`src/rtl/kbd_decode.sv`:
```
// kbd_decode: PS/2 set-2 byte parser with modifier tracking and a show-ahead event FIFO.
// Optional KBD_ASCII_EN adds a key_ascii lookup of the FIFO head.
module kbd_decode #(
  parameter int FIFO_DEPTH  = 4,
  parameter int TIMEOUT_CYC = 2500000
) (
  input  logic       clk,
  input  logic       rst,
  input  logic [7:0] scode,
  input  logic       scode_en,
  output logic [7:0] key_code,
  output logic       key_ext,
  output logic       key_brk,
  output logic       key_valid,
  input  logic       key_ready,
  output logic [3:0] mod_state,
  output logic       ovf,
  output logic       seq_err
`ifdef KBD_ASCII_EN
  ,
  output logic [7:0] key_ascii
`endif
);

  localparam int          AW       = (FIFO_DEPTH > 1) ? $clog2(FIFO_DEPTH) : 1;
  localparam logic [AW:0] FULL_CNT = (AW+1)'(FIFO_DEPTH);
  localparam logic [31:0] TO_LAST  = 32'(TIMEOUT_CYC - 1);
`ifdef KBD_ASCII_EN
  localparam int EW = 11;
`else
  localparam int EW = 10;
`endif

  typedef enum logic [2:0] {ST_IDLE, ST_E0, ST_F0, ST_E0F0, ST_E1} state_t;

  state_t      state;
  logic [2:0]  skip;
  logic [31:0] timer;
  logic        vld_p0;
  logic [7:0]  code_p0;
  logic        ext_p0;
  logic        brk_p0;
`ifdef KBD_ASCII_EN
  logic        shift_p0;
`endif

  // Modifier bits are {alt, ctrl, rshift, lshift}; make sets, break clears.
  function automatic logic [3:0] mod_next(input logic [3:0] m, input logic [7:0] c,
                                          input logic ext, input logic brk);
    logic [3:0] r;
    r = m;
    if (c == 8'h12 && !ext) r[0] = !brk;
    if (c == 8'h59 && !ext) r[1] = !brk;
    if (c == 8'h14)         r[2] = !brk;
    if (c == 8'h11)         r[3] = !brk;
    return r;
  endfunction

  // ---- stage p0: byte decode, prefix FSM, modifiers, timeout ----
  always_ff @(posedge clk or posedge rst) begin
    if (rst) begin
      state     <= ST_IDLE;
      skip      <= 3'd0;
      timer     <= 32'd0;
      vld_p0    <= 1'b0;
      seq_err   <= 1'b0;
      mod_state <= 4'h0;
    end else begin
      vld_p0  <= 1'b0;
      seq_err <= 1'b0;
      if (scode_en) begin
        timer <= 32'd0;
        case (state)
          ST_IDLE: begin
            case (scode)
              8'hE0: state <= ST_E0;
              8'hF0: state <= ST_F0;
              8'hE1: begin
                state <= ST_E1;
                skip  <= 3'd7;
              end
              8'hAA, 8'hFA, 8'hFE, 8'hEE: begin
              end
              8'h00, 8'hFF: seq_err <= 1'b1;
              default: begin
                vld_p0    <= 1'b1;
                mod_state <= mod_next(mod_state, scode, 1'b0, 1'b0);
              end
            endcase
          end
          ST_E0: begin
            if (scode == 8'hF0) begin
              state <= ST_E0F0;
            end else begin
              state <= ST_IDLE;
              // E0 12 is the keyboard's fake shift around extended keys
              if (scode != 8'h12) begin
                vld_p0    <= 1'b1;
                mod_state <= mod_next(mod_state, scode, 1'b1, 1'b0);
              end
            end
          end
          ST_F0: begin
            state     <= ST_IDLE;
            vld_p0    <= 1'b1;
            mod_state <= mod_next(mod_state, scode, 1'b0, 1'b1);
          end
          ST_E0F0: begin
            state <= ST_IDLE;
            if (scode != 8'h12) begin
              vld_p0    <= 1'b1;
              mod_state <= mod_next(mod_state, scode, 1'b1, 1'b1);
            end
          end
          ST_E1: begin
            skip <= skip - 3'd1;
            if (skip == 3'd1) begin
              state  <= ST_IDLE;
              vld_p0 <= 1'b1;
            end
          end
          default: state <= ST_IDLE;
        endcase
      end else if (state != ST_IDLE) begin
        if (timer == TO_LAST) begin
          seq_err <= 1'b1;
          state   <= ST_IDLE;
          skip    <= 3'd0;
          timer   <= 32'd0;
        end else begin
          timer <= timer + 32'd1;
        end
      end
    end
  end

  always_ff @(posedge clk) begin
    if (scode_en) begin
      code_p0  <= (state == ST_E1) ? 8'hE1 : scode;
      ext_p0   <= (state == ST_E0) || (state == ST_E0F0);
      brk_p0   <= (state == ST_F0) || (state == ST_E0F0);
`ifdef KBD_ASCII_EN
      shift_p0 <= mod_state[0] | mod_state[1];
`endif
    end
  end

  // ---- stage p1: event FIFO write / show-ahead read ----
  logic [EW-1:0] mem [FIFO_DEPTH];
  logic [AW-1:0] rd_ptr;
  logic [AW-1:0] wr_ptr;
  logic [AW:0]   count;
  logic [EW-1:0] entry_p0;
  logic [EW-1:0] head;
  logic          full;
  logic          pop;
  logic          wr_ok;

`ifdef KBD_ASCII_EN
  assign entry_p0 = {shift_p0, ext_p0, brk_p0, code_p0};
`else
  assign entry_p0 = {ext_p0, brk_p0, code_p0};
`endif

  assign full      = (count == FULL_CNT);
  assign key_valid = (count != '0);
  assign pop       = key_valid & key_ready;
  // a full FIFO still takes the write when the head leaves in the same cycle
  assign wr_ok     = vld_p0 & (~full | pop);

  always_ff @(posedge clk) begin
    if (wr_ok) mem[wr_ptr] <= entry_p0;
  end

  always_ff @(posedge clk or posedge rst) begin
    if (rst) begin
      rd_ptr <= '0;
      wr_ptr <= '0;
      count  <= '0;
      ovf    <= 1'b0;
    end else begin
      ovf <= vld_p0 & full & ~pop;
      if (wr_ok) wr_ptr <= wr_ptr + AW'(1);
      if (pop)   rd_ptr <= rd_ptr + AW'(1);
      case ({wr_ok, pop})
        2'b10:   count <= count + (AW+1)'(1);
        2'b01:   count <= count - (AW+1)'(1);
        default: count <= count;
      endcase
    end
  end

  assign head     = mem[rd_ptr];
  assign key_code = key_valid ? head[7:0] : 8'h00;
  assign key_brk  = key_valid & head[8];
  assign key_ext  = key_valid & head[9];

`ifdef KBD_ASCII_EN
  // Returns {shifted, plain} pairs; 0 for anything without a printable mapping.
  function automatic logic [7:0] ascii_of(input logic [7:0] c, input logic sh);
    logic [15:0] p;
    case (c)
      8'h1C: p = {"A", "a"};  8'h32: p = {"B", "b"};  8'h21: p = {"C", "c"};
      8'h23: p = {"D", "d"};  8'h24: p = {"E", "e"};  8'h2B: p = {"F", "f"};
      8'h34: p = {"G", "g"};  8'h33: p = {"H", "h"};  8'h43: p = {"I", "i"};
      8'h3B: p = {"J", "j"};  8'h42: p = {"K", "k"};  8'h4B: p = {"L", "l"};
      8'h3A: p = {"M", "m"};  8'h31: p = {"N", "n"};  8'h44: p = {"O", "o"};
      8'h4D: p = {"P", "p"};  8'h15: p = {"Q", "q"};  8'h2D: p = {"R", "r"};
      8'h1B: p = {"S", "s"};  8'h2C: p = {"T", "t"};  8'h3C: p = {"U", "u"};
      8'h2A: p = {"V", "v"};  8'h1D: p = {"W", "w"};  8'h22: p = {"X", "x"};
      8'h35: p = {"Y", "y"};  8'h1A: p = {"Z", "z"};
      8'h16: p = {"!", "1"};  8'h1E: p = {"@", "2"};  8'h26: p = {"#", "3"};
      8'h25: p = {"$", "4"};  8'h2E: p = {"%", "5"};  8'h36: p = {"^", "6"};
      8'h3D: p = {"&", "7"};  8'h3E: p = {"*", "8"};  8'h46: p = {"(", "9"};
      8'h45: p = {")", "0"};
      8'h29: p = {" ", " "};  8'h5A: p = 16'h0D0D;    8'h66: p = 16'h0808;
      8'h4E: p = {"_", "-"};  8'h55: p = {"+", "="};  8'h41: p = {"<", ","};
      8'h49: p = {">", "."};  8'h4A: p = {"?", "/"};  8'h4C: p = {":", ";"};
      8'h52: p = {"\"", "'"}; 8'h54: p = {"{", "["};  8'h5B: p = {"}", "]"};
      8'h5D: p = {"|", "\\"}; 8'h0E: p = {"~", 8'h60};
      default: p = 16'h0000;
    endcase
    return sh ? p[15:8] : p[7:0];
  endfunction

  assign key_ascii = (key_valid && !head[9] && !head[8]) ? ascii_of(head[7:0], head[10]) : 8'h00;
`endif

endmodule

```
`config.mk`:
```
export PLATFORM = asap7
export DESIGN_NAME = kbd_decode
export DESIGN_NICKNAME = d
export VERILOG_FILES = /design/src/rtl/kbd_decode.sv
export SDC_FILE = /design/constraint.sdc
export NUM_CORES = 1
export LEC_CHECK = 0
export BUFFER_PORTS_ARGS = -buffer_cell BUFx2_ASAP7_75t_R
export CAP_MARGIN = 20
export CORE_MARGIN = 2
export CORE_UTILIZATION = 60
export CORNER = WC
export DETAILED_ROUTE_END_ITERATION = 12
export PLACE_DENSITY = 0.82
export SKIP_LAST_GASP = 1
export SLEW_MARGIN = 40
export SYNTH_ARGS = -nofsm -noshare
export SYNTH_HDL_FRONTEND = slang
export SYNTH_SLANG_ARGS = --single-unit
```
`constraint.sdc`:
```
# times in ps, capacitances in fF
create_clock -name clk -period 1020 [get_ports clk]
set_clock_uncertainty 20 [all_clocks]
set_input_delay 102 -clock clk [delete_from_list [all_inputs] [get_ports clk]]
set_output_delay 102 -clock clk [all_outputs]
set_load 5 [all_outputs]
```
### After elaboration in Yosys (flattened, before gate mapping)

Memory sizes are Yosys's and may differ from the RTL's.
Index checks and enable logic that the tools add are counted.

| storage, ports and cells | value |
|---|---|
| output and inout port bits | 17 |
| input bits | 12 |
| logic and storage cells | 126 |
| flip-flop bits (word level) | 62 |
| bits in latches | 0 |
| ROM bits | 0 |
| memory bits (writable) | 40 |
| memories kept | 1 |

| cells by class | value |
|---|---|
| order comparisons | 0 |
| equal/unequal tests | 34 |
| div/mod/pow operators | 0 |
| shifts and indexed selects | 0 |
| bitwise gates (word level) | 11 |
| multipliers | 0 |
| reductions and logical operators | 18 |
| $add $sub $neg | 6 |
| muxes and demuxes | 41 |

Memories:

| name | words | bits a word | read ports | clocked after memory_dff | write ports | line | source |
|---|---|---|---|---|---|---|---|
| mem | 4 | 10 | 1 | 0 | 1 | 149 | `logic [EW-1:0] mem [FIFO_DEPTH];` |

Operator list:

| cell | number |
|---|---|
| 32-bit 2-to-1 mux | 3 |
| 8-bit equality test (second input constant) | 8 |
| 32-bit by 1-bit adder with 32-bit output (second input constant) | 1 |
| 32-bit by 22-bit equality test with 1-bit output (second input constant) | 1 |
| 8-bit by 5-bit equality test with 1-bit output (second input constant) | 3 |
| 1-bit 2-to-1 mux | 20 |
| 3-bit 2-to-1 mux | 6 |
| 3-bit one-hot mux with 3 select lines | 2 |
| 4-bit 2-to-1 mux | 4 |
| 2-bit inequality test (second input constant) | 8 |
| 4-bit one-hot mux with 4 select lines | 1 |
| 7-bit AND reduction | 2 |
| 3-bit one-hot mux with 2 select lines | 2 |
| 9-bit OR reduction | 1 |
| 8-bit by 7-bit equality test with 1-bit output (second input constant) | 1 |
| 8-bit zero test | 1 |
| 8-bit 2-to-1 mux | 1 |
| 8-bit by 5-bit inequality test with 1-bit output (second input constant) | 1 |
| 4-bit AND reduction | 2 |
| 2-bit nonzero test | 4 |
| 1-bit bitwise AND | 6 |
| 3-bit by 1-bit equality test with 1-bit output (second input constant) | 2 |
| 3-bit by 2-bit equality test with 1-bit output (second input constant) | 2 |
| 3-bit equality test (second input constant) | 2 |
| 19 further kinds | 26 |

### Depth between registers and ports, before layout

Gate-level depths: netlist of run 1.

| depth | value |
|---|---|
| word-level depth | 6 |
| depth in mapped cells | 8 |

### Least setup slack after synthesis of run 1

No wires, ideal clock.

| timing path | value |
|---|---|
| path type | reg2reg |
| start point | reg timer[10] |
| end point | reg timer[24] |
| setup time | 33.9 ps |
| setup slack | 498.9 ps |
| clock period less this slack | 521.1 ps |
| arrival | 467.2 ps |
| stages on the path, launching flop included | 6 |
| path through | DFFASRHQNx1 OR5x1 OR5x2 OR4x2 XOR2x2 AND2x2 |

| on the way | value |
|---|---|
| word-level cells in the longest chain between the ends | 4 |
| elaborated cells on any way between the ends | 5 |
| classes of those cells | add/sub: 1; eq/ne: 1; mux: 3 |

Ends and longest elaborated chain:

| element | line | source |
|---|---|---|
| start: declaration | 38 | `logic [31:0] timer;` |
| start signal: assignment | 131 | `timer <= timer + 32'd1;` |
| 32-bit by 1-bit adder with 32-bit output / 32-bit by 22-bit equality test with 1-bit output (equally long branches) | 131, 125 |  |
| 32-bit 2-to-1 mux (*) | 125 | `if (timer == TO_LAST) begin` |
| 32-bit 2-to-1 mux (*) | 124 | `end else if (state != ST_IDLE) begin` |
| 32-bit 2-to-1 mux (*) | 71 | `if (scode_en) begin` |

Mark *: on every way between the ends. The rest lies on a longest branch, timed or not. The select of a mux whose other input is x is not followed.
A chain may end at the register's enable or synchronous reset.

### Worst setup path after layout of run 1

| timing path | value |
|---|---|
| start point | reg rd_ptr[0] |
| end point | out key_code[3] |

| on the way | value |
|---|---|
| word-level cells in the longest chain between the ends | 2 |

Ends and longest elaborated chain:

| element | line | source |
|---|---|---|
| start: declaration | 150 | `logic [AW-1:0] rd_ptr;` |
| start signal: assignment | 184 | `if (pop) rd_ptr <= rd_ptr + AW'(1);` |
| memory read 4 x 10 bit | -- |  |
| 8-bit 2-to-1 mux | 194 | `assign key_code = key_valid ? head[7:0] : 8'h00;` |
| end: declaration | 11 | `output logic [7:0] key_code,` |

Every way passes these cells.

==> results.toml, run 1 <==
[run_status]
status = "complete, no violations"

[floorplanning]
die_w_um = 15.6
io_pins = 29
die_height_um = 15.6
start_util = 0.620
dieArea_um2 = 244
core_um2 = 130
rows = 42

[layout]
num_antenna_cells = 0
syn_to_final_growth_pct = 8.46
final_nets = 667
num-fill-cells = 653
drive_above_1_share = 0.317
fin_cells = 744
final_cell_mix = "NAND2x1, DFFASRHQNx1, TIEHIx1, INVx1, DFFHQNx1"
mostFrequentLayoutCell = "NAND2x1"

[cts]
htree_levels = 3
cts_buffers = 9
cts_sinks = 102
cts_setup_buffers = 0
clk_latency_ps = 99
hold_buffers = 0
path_clk_slew_ps = 44
clk_path_buf_depth = 2
cts_resized = 0
cts_tree = "done"
root_buffer = "BUFx4"

[timing]
fin_crit_ps = 613
whs_ps = 10.9
slew_violations = 0
fmax_ghz = 1.63
setup_tns_ps = 0
slew_headroom = 0.448
timing.final.crit_share = 0.601
rsz0062_at_grt = "no"
final_hold_viol_count = 0
worst_pin_slew_ps = 177
setup_viol = 0
setup_ws_ps = 407

[pwr]
comb_power_share = 0.436
power.share.switching = 0.383
p_int_mw = 0.210
clkPwrFrac = 0.142
peakVddDrop_mv = 1.65
switchingPower_mw = 0.131
p_per_area_nw_per_um2 = 3900
seq_power_share = 0.422
power_mw = 0.342
p_leak_nw = 902

[synthesis]
yosysSeqAreaShare = 0.424
async_flop_share = 0.510
synthCells = 592
ys_top_cells_by_area = "DFFASRHQNx1, DFFHQNx1, NAND2x1"
yosys.area.top_type = "DFFASRHQNx1"
synth_ff_type = "DFFASRHQNx1"
syn_avg_cell_area_um2 = 0.137
synth_cell_types = 39
synth_top_area_frac = 0.244
ys_seq_elements = 102
syn_area_um2 = 80.8
yosysWarnings = 1

[critical_path]
crit_family = "flip-flops"
cp_cell_sequence = "INVx1, OA211x2, OA21x2, BUFx2"
cpPeakStageDelay_ps = 139
worst_ep_required_time_ps = 898
cp_max_fo = 12
slowest_stage = "DFFASRHQNx1"
path_buf_inv = 2
cp_data_arrival_time_ps = 491
cp-start-kind = "register"
end_kind = "output pin"
criticalPathCategory = "register to output pin"

[drt]
ant_nets = 0
wl_um = 1380
vias = 5335
drt_iter0_markers = 179
dr.pass1.iters = 3
post_drt_wl_per_cell_um = 1.85
drc = 0
viasPerCell = 7.17

[placement]
pre_cts_ws_ps = 459
place_congestion = 0.552
placed_cells = 724
hpwl_um = 1020
port_buffers = 28

[hold_path]
hold_path_class = "input pin to async pin"

[grt]
grt_overflow = 0
grt_max_degree = 42
grt.total_usage = 0.0688
grt_pass1_vias = 4904
grt_first_pass_wirelength_um = 2270

[run]
drv_cap = 0
## synth_stat cells, types with 6 or more instances
cell and instances:
XOR2x2 10, INVx1 52, AND2x2 35, AND3x1 36, DFFASRHQNx1 52, OR2x2 11, OAI21x1 21, AO21x1 8
OR3x1 31, OR4x2 6, DFFHQNx1 50, NOR2x1 13, OR4x1 16, OA21x2 36, AOI21x1 26, NAND2x1 69
OA211x2 28, XNOR2x2 10, BUFx2 38, AND4x1 10
## state kept, by name, indices dropped and copies added, names as in the netlist, 2 cells and up
| register | flops |
|---|---|
| code_p0 | 8 |
| count | 3 |
| mem | 40 |
| mod_state | 4 |
| rd_ptr | 2 |
| skip | 3 |
| state | 3 |
| timer | 32 |
| wr_ptr | 2 |
## area by class of cell
cell class,count,area (um^2),area share
multi-input combinational,397,41.2,0.470
sequential,102,34.3,0.391
timing repair buffer,41,3.34,0.0381
tap,84,2.45,0.0279
inverter,52,2.32,0.0264
tie,52,2.27,0.0259
clock buffer,10,0.991,0.0113
clock inverter,6,0.787,0.00898
## cells by family after synthesis
kind of cell              count (synthesis)  synth area share
and+or+nand+nor                         250             0.291
AOI/OAI and AO/OA                       127             0.180
buffers and inverters                    92            0.0653
xor gates and xnor gates                 20            0.0397
other                                     1          0.000541
DFF                                     102             0.424
## routing by layer
| layer | vias to the layer above | routed length (um) | track usage |
|---|---|---|---|
| M4 | 34 | 90 | 0.0143 |
| M6 | 0 | 0 | 0 |
| M1 | 2105 | - | - |
| M2 | 2954 | 509 | 0.148 |
| M3 | 242 | 736 | 0.149 |
| M5 | 0 | 41 | 0.0212 |
| M7 | - | 0 | 0 |
## metrics by stage
stage          utilization  area, um^2
2_1_floorplan            -        83.1
3_3_place_gp         0.650        84.7
3_5_place_dp         0.655        85.5
4_1_cts              0.669        87.3
5_1_grt              0.672        87.7
6_report             0.672        87.7
## worst paths after layout
path | start | endpoint | slack [ps] | cells after the start
max | rd_ptr[0] | key_code[3] | 407 | 4
min | rst | rd_ptr[1] | 11 | 2
max reg2reg | timer[7] | timer[24] | 468 | 5
min reg2reg | mem[0][0] | mem[0][0] | 61 | 1
max in group asynchronous | rst | skip[1] | 733 | 5
min in group clk | scode[5] | code_p0[5] | 19 | 3
## power groups by stage
| stage | Clock, mW | Sequential [mW] | Combinational, mW |
|---|---|---|---|
| floorplan | 0 | 0.141 | 0.133 |
| global placement | 0 | 0.149 | 0.142 |
| detailed placement | 0 | 0.150 | 0.146 |
| CTS | 0.0490 | 0.146 | 0.146 |
| global route | 0.0518 | 0.146 | 0.157 |
| finish | 0.0487 | 0.144 | 0.149 |
(Power assumes the default switching activity.)
==> inputs of run 2 (changes only) <==
==> constraint.sdc (replaced) <==
# times in ps, capacitances in fF
create_clock -name clk -period 595 [get_ports clk]
set_clock_uncertainty 20 [all_clocks]
set_input_delay 59.5 -clock clk [delete_from_list [all_inputs] [get_ports clk]]
set_output_delay 59.5 -clock clk [all_outputs]
set_load 5 [all_outputs]
==> run 2 against run 1 <==
  * Critical path type unchanged
  * Sequential power rose by 69%
  * Worst hold slack got worse by 2.5 ps
  * Setup slack got worse by 370 ps
  * Highest routed layer unchanged
==> results.toml, run 2 (synthesized netlist as in run 1, its figures left out) <==
[run_status]
status = "complete, no violations"

[timing]
final_hold_viol_count = 0
fmax_ghz = 1.79
fin_crit_ps = 559
rsz0062_at_grt = "no"
worst_pin_slew_ps = 182
slew_violations = 0
slew_headroom = 0.433
setup_tns_ps = 0
timing.final.crit_share = 0.939
whs_ps = 8.37
setup_viol = 0

[drt]
wl_um = 1370
drc = 0
drt-m2-wl_um = 518
post_drt_wl_per_cell_um = 1.81
ant_nets = 0
wl_m4_um = 91
vias = 5371
dr.pass1.iters = 4
viasPerCell = 7.07
drt_iter0_markers = 159
wl_m3_um = 716

[pwr]
clkPwrFrac = 0.189
seq_power_share = 0.390
p_int_mw = 0.401
comb_power_share = 0.421
switchingPower_mw = 0.223
p_per_area_nw_per_um2 = 6960
power.share.switching = 0.357
peakVddDrop_mv = 3.09
p_leak_nw = 944

[grt]
grt.total_usage = 0.0686
grt_first_pass_wirelength_um = 2260
grt_max_degree = 42
grt_overflow = 0
grt_pass1_vias = 5007

[layout]
syn_to_final_growth_pct = 11.1
largest_register_ffs = 40
regArea_um2 = 34.3
largestRegisters = "mem: 40 flops, timer: 32 flops, code_p0: 8 flops"
mostFrequentLayoutCell = "NAND2x1"
num-fill-cells = 637
final_nets = 684
final_cell_mix = "NAND2x1, DFFASRHQNx1, TIEHIx1, DFFHQNx1, BUFx2"
multiInputGateArea_um2 = 41.2
num_antenna_cells = 0
drive_above_1_share = 0.334
top_register = "mem"

[critical_path]
cp_cell_sequence = "BUFx3, BUFx12, BUFx10, NAND2x1, OA211x2, OA21x2, BUFx2"
cp-start-kind = "register"
end_kind = "output pin"
slowest_stage = "DFFASRHQNx1"
worst_ep_required_time_ps = 516
cp_data_arrival_time_ps = 479
cpPeakStageDelay_ps = 89
criticalPathCategory = "register to output pin"
cp_max_fo = 20

[floorplanning]
rows = 42
io_pins = 29
core_um2 = 130
die_height_um = 15.6
die_w_um = 15.6
start_util = 0.620
dieArea_um2 = 244

[hold_path]
hold_path_class = "input pin to register"

[placement]
hpwl_um = 984
port_buffers = 28
place_congestion = 0.560

[cts]
cts_sinks = 102
path_clk_slew_ps = 46
cts_buffers = 9
clk_path_buf_depth = 2
clk_latency_ps = 99
cts_tree = "done"
root_buffer = "BUFx4"
cts_setup_buffers = 0
htree_levels = 3

[run]
drv_cap = 0
[run 2: cell types whose count changed in the layout (fill, tap and decap cells not counted), sizes merged]
cell and delta:
BUF +20, INV -3, CKINVDC -1
[run 2: worst paths after layout]
kind                            from           end  slack, ps  cells after the start
setup / recovery           rd_ptr[1]   key_code[4]         36                      7
setup reg to reg            timer[9]     timer[24]         64                      5
hold reg to reg            mem[0][3]     mem[0][3]         60                      1
min in group asynchronous        rst      count[2]         20                      4
hold / removal              scode[7]    code_p0[7]          8                      4
max in group asynchronous        rst  mod_state[2]        373                      5
[run 2: repair_timing]
action,4_1_cts,5_1_grt
hold buffers,9,1
endpoints found under the hold margin,30,1
setup endpoints to repair,0,10
gates resized for setup,0,1
[run 2: power by group through the flow]
stage	sequential, mW	clock (mW)	combinational [mW]
2_1_floorplan	0.242	0	0.228
3_5_place_dp	0.249	0	0.256
4_1_cts	0.244	0.119	0.258
6_report	0.244	0.118	0.263
5_1_grt	0.247	0.124	0.277
3_3_place_gp	0.249	0	0.252
[run 2: routing by layer]
metal | global-route usage | part of all wire
M7 | 0 | 0
M6 | 0 | 0
M5 | 0.0242 | 0.034
M4 | 0.0127 | 0.066
M3 | 0.145 | 0.52
M2 | 0.150 | 0.38
[run 2: worst max-delay path, delay by kind of cell, from the launching register on]
kind            cells  cell delay, ps
buf+inv             4             178
compound gates      2              91
flops               1              89
simple gates        1              14
[run 2: area by class of cell]
cell class / count / area share
timing repair buffer: 58 / 0.0526
multi-input combinational: 397 / 0.459
clock buffer: 13 / 0.0260
sequential: 102 / 0.382
clock inverter: 2 / 0.00211
tie: 52 / 0.0253
tap: 84 / 0.0273
inverter: 52 / 0.0258
[run 2: metrics by stage]
step	instance area [um^2]	worst slack [ps]	total power [mW]	utilization	cells
3_3_place_gp	85.6	73.4	0.501	0.656	729
5_1_grt	89.8	20.4	0.648	0.688	760
4_1_cts	89.0	9.89	0.621	0.682	755
3_5_place_dp	85.8	69.8	0.506	0.658	731
2_1_floorplan	83.1	73.9	0.470	-	643
6_report	89.8	36.2	0.625	0.688	760
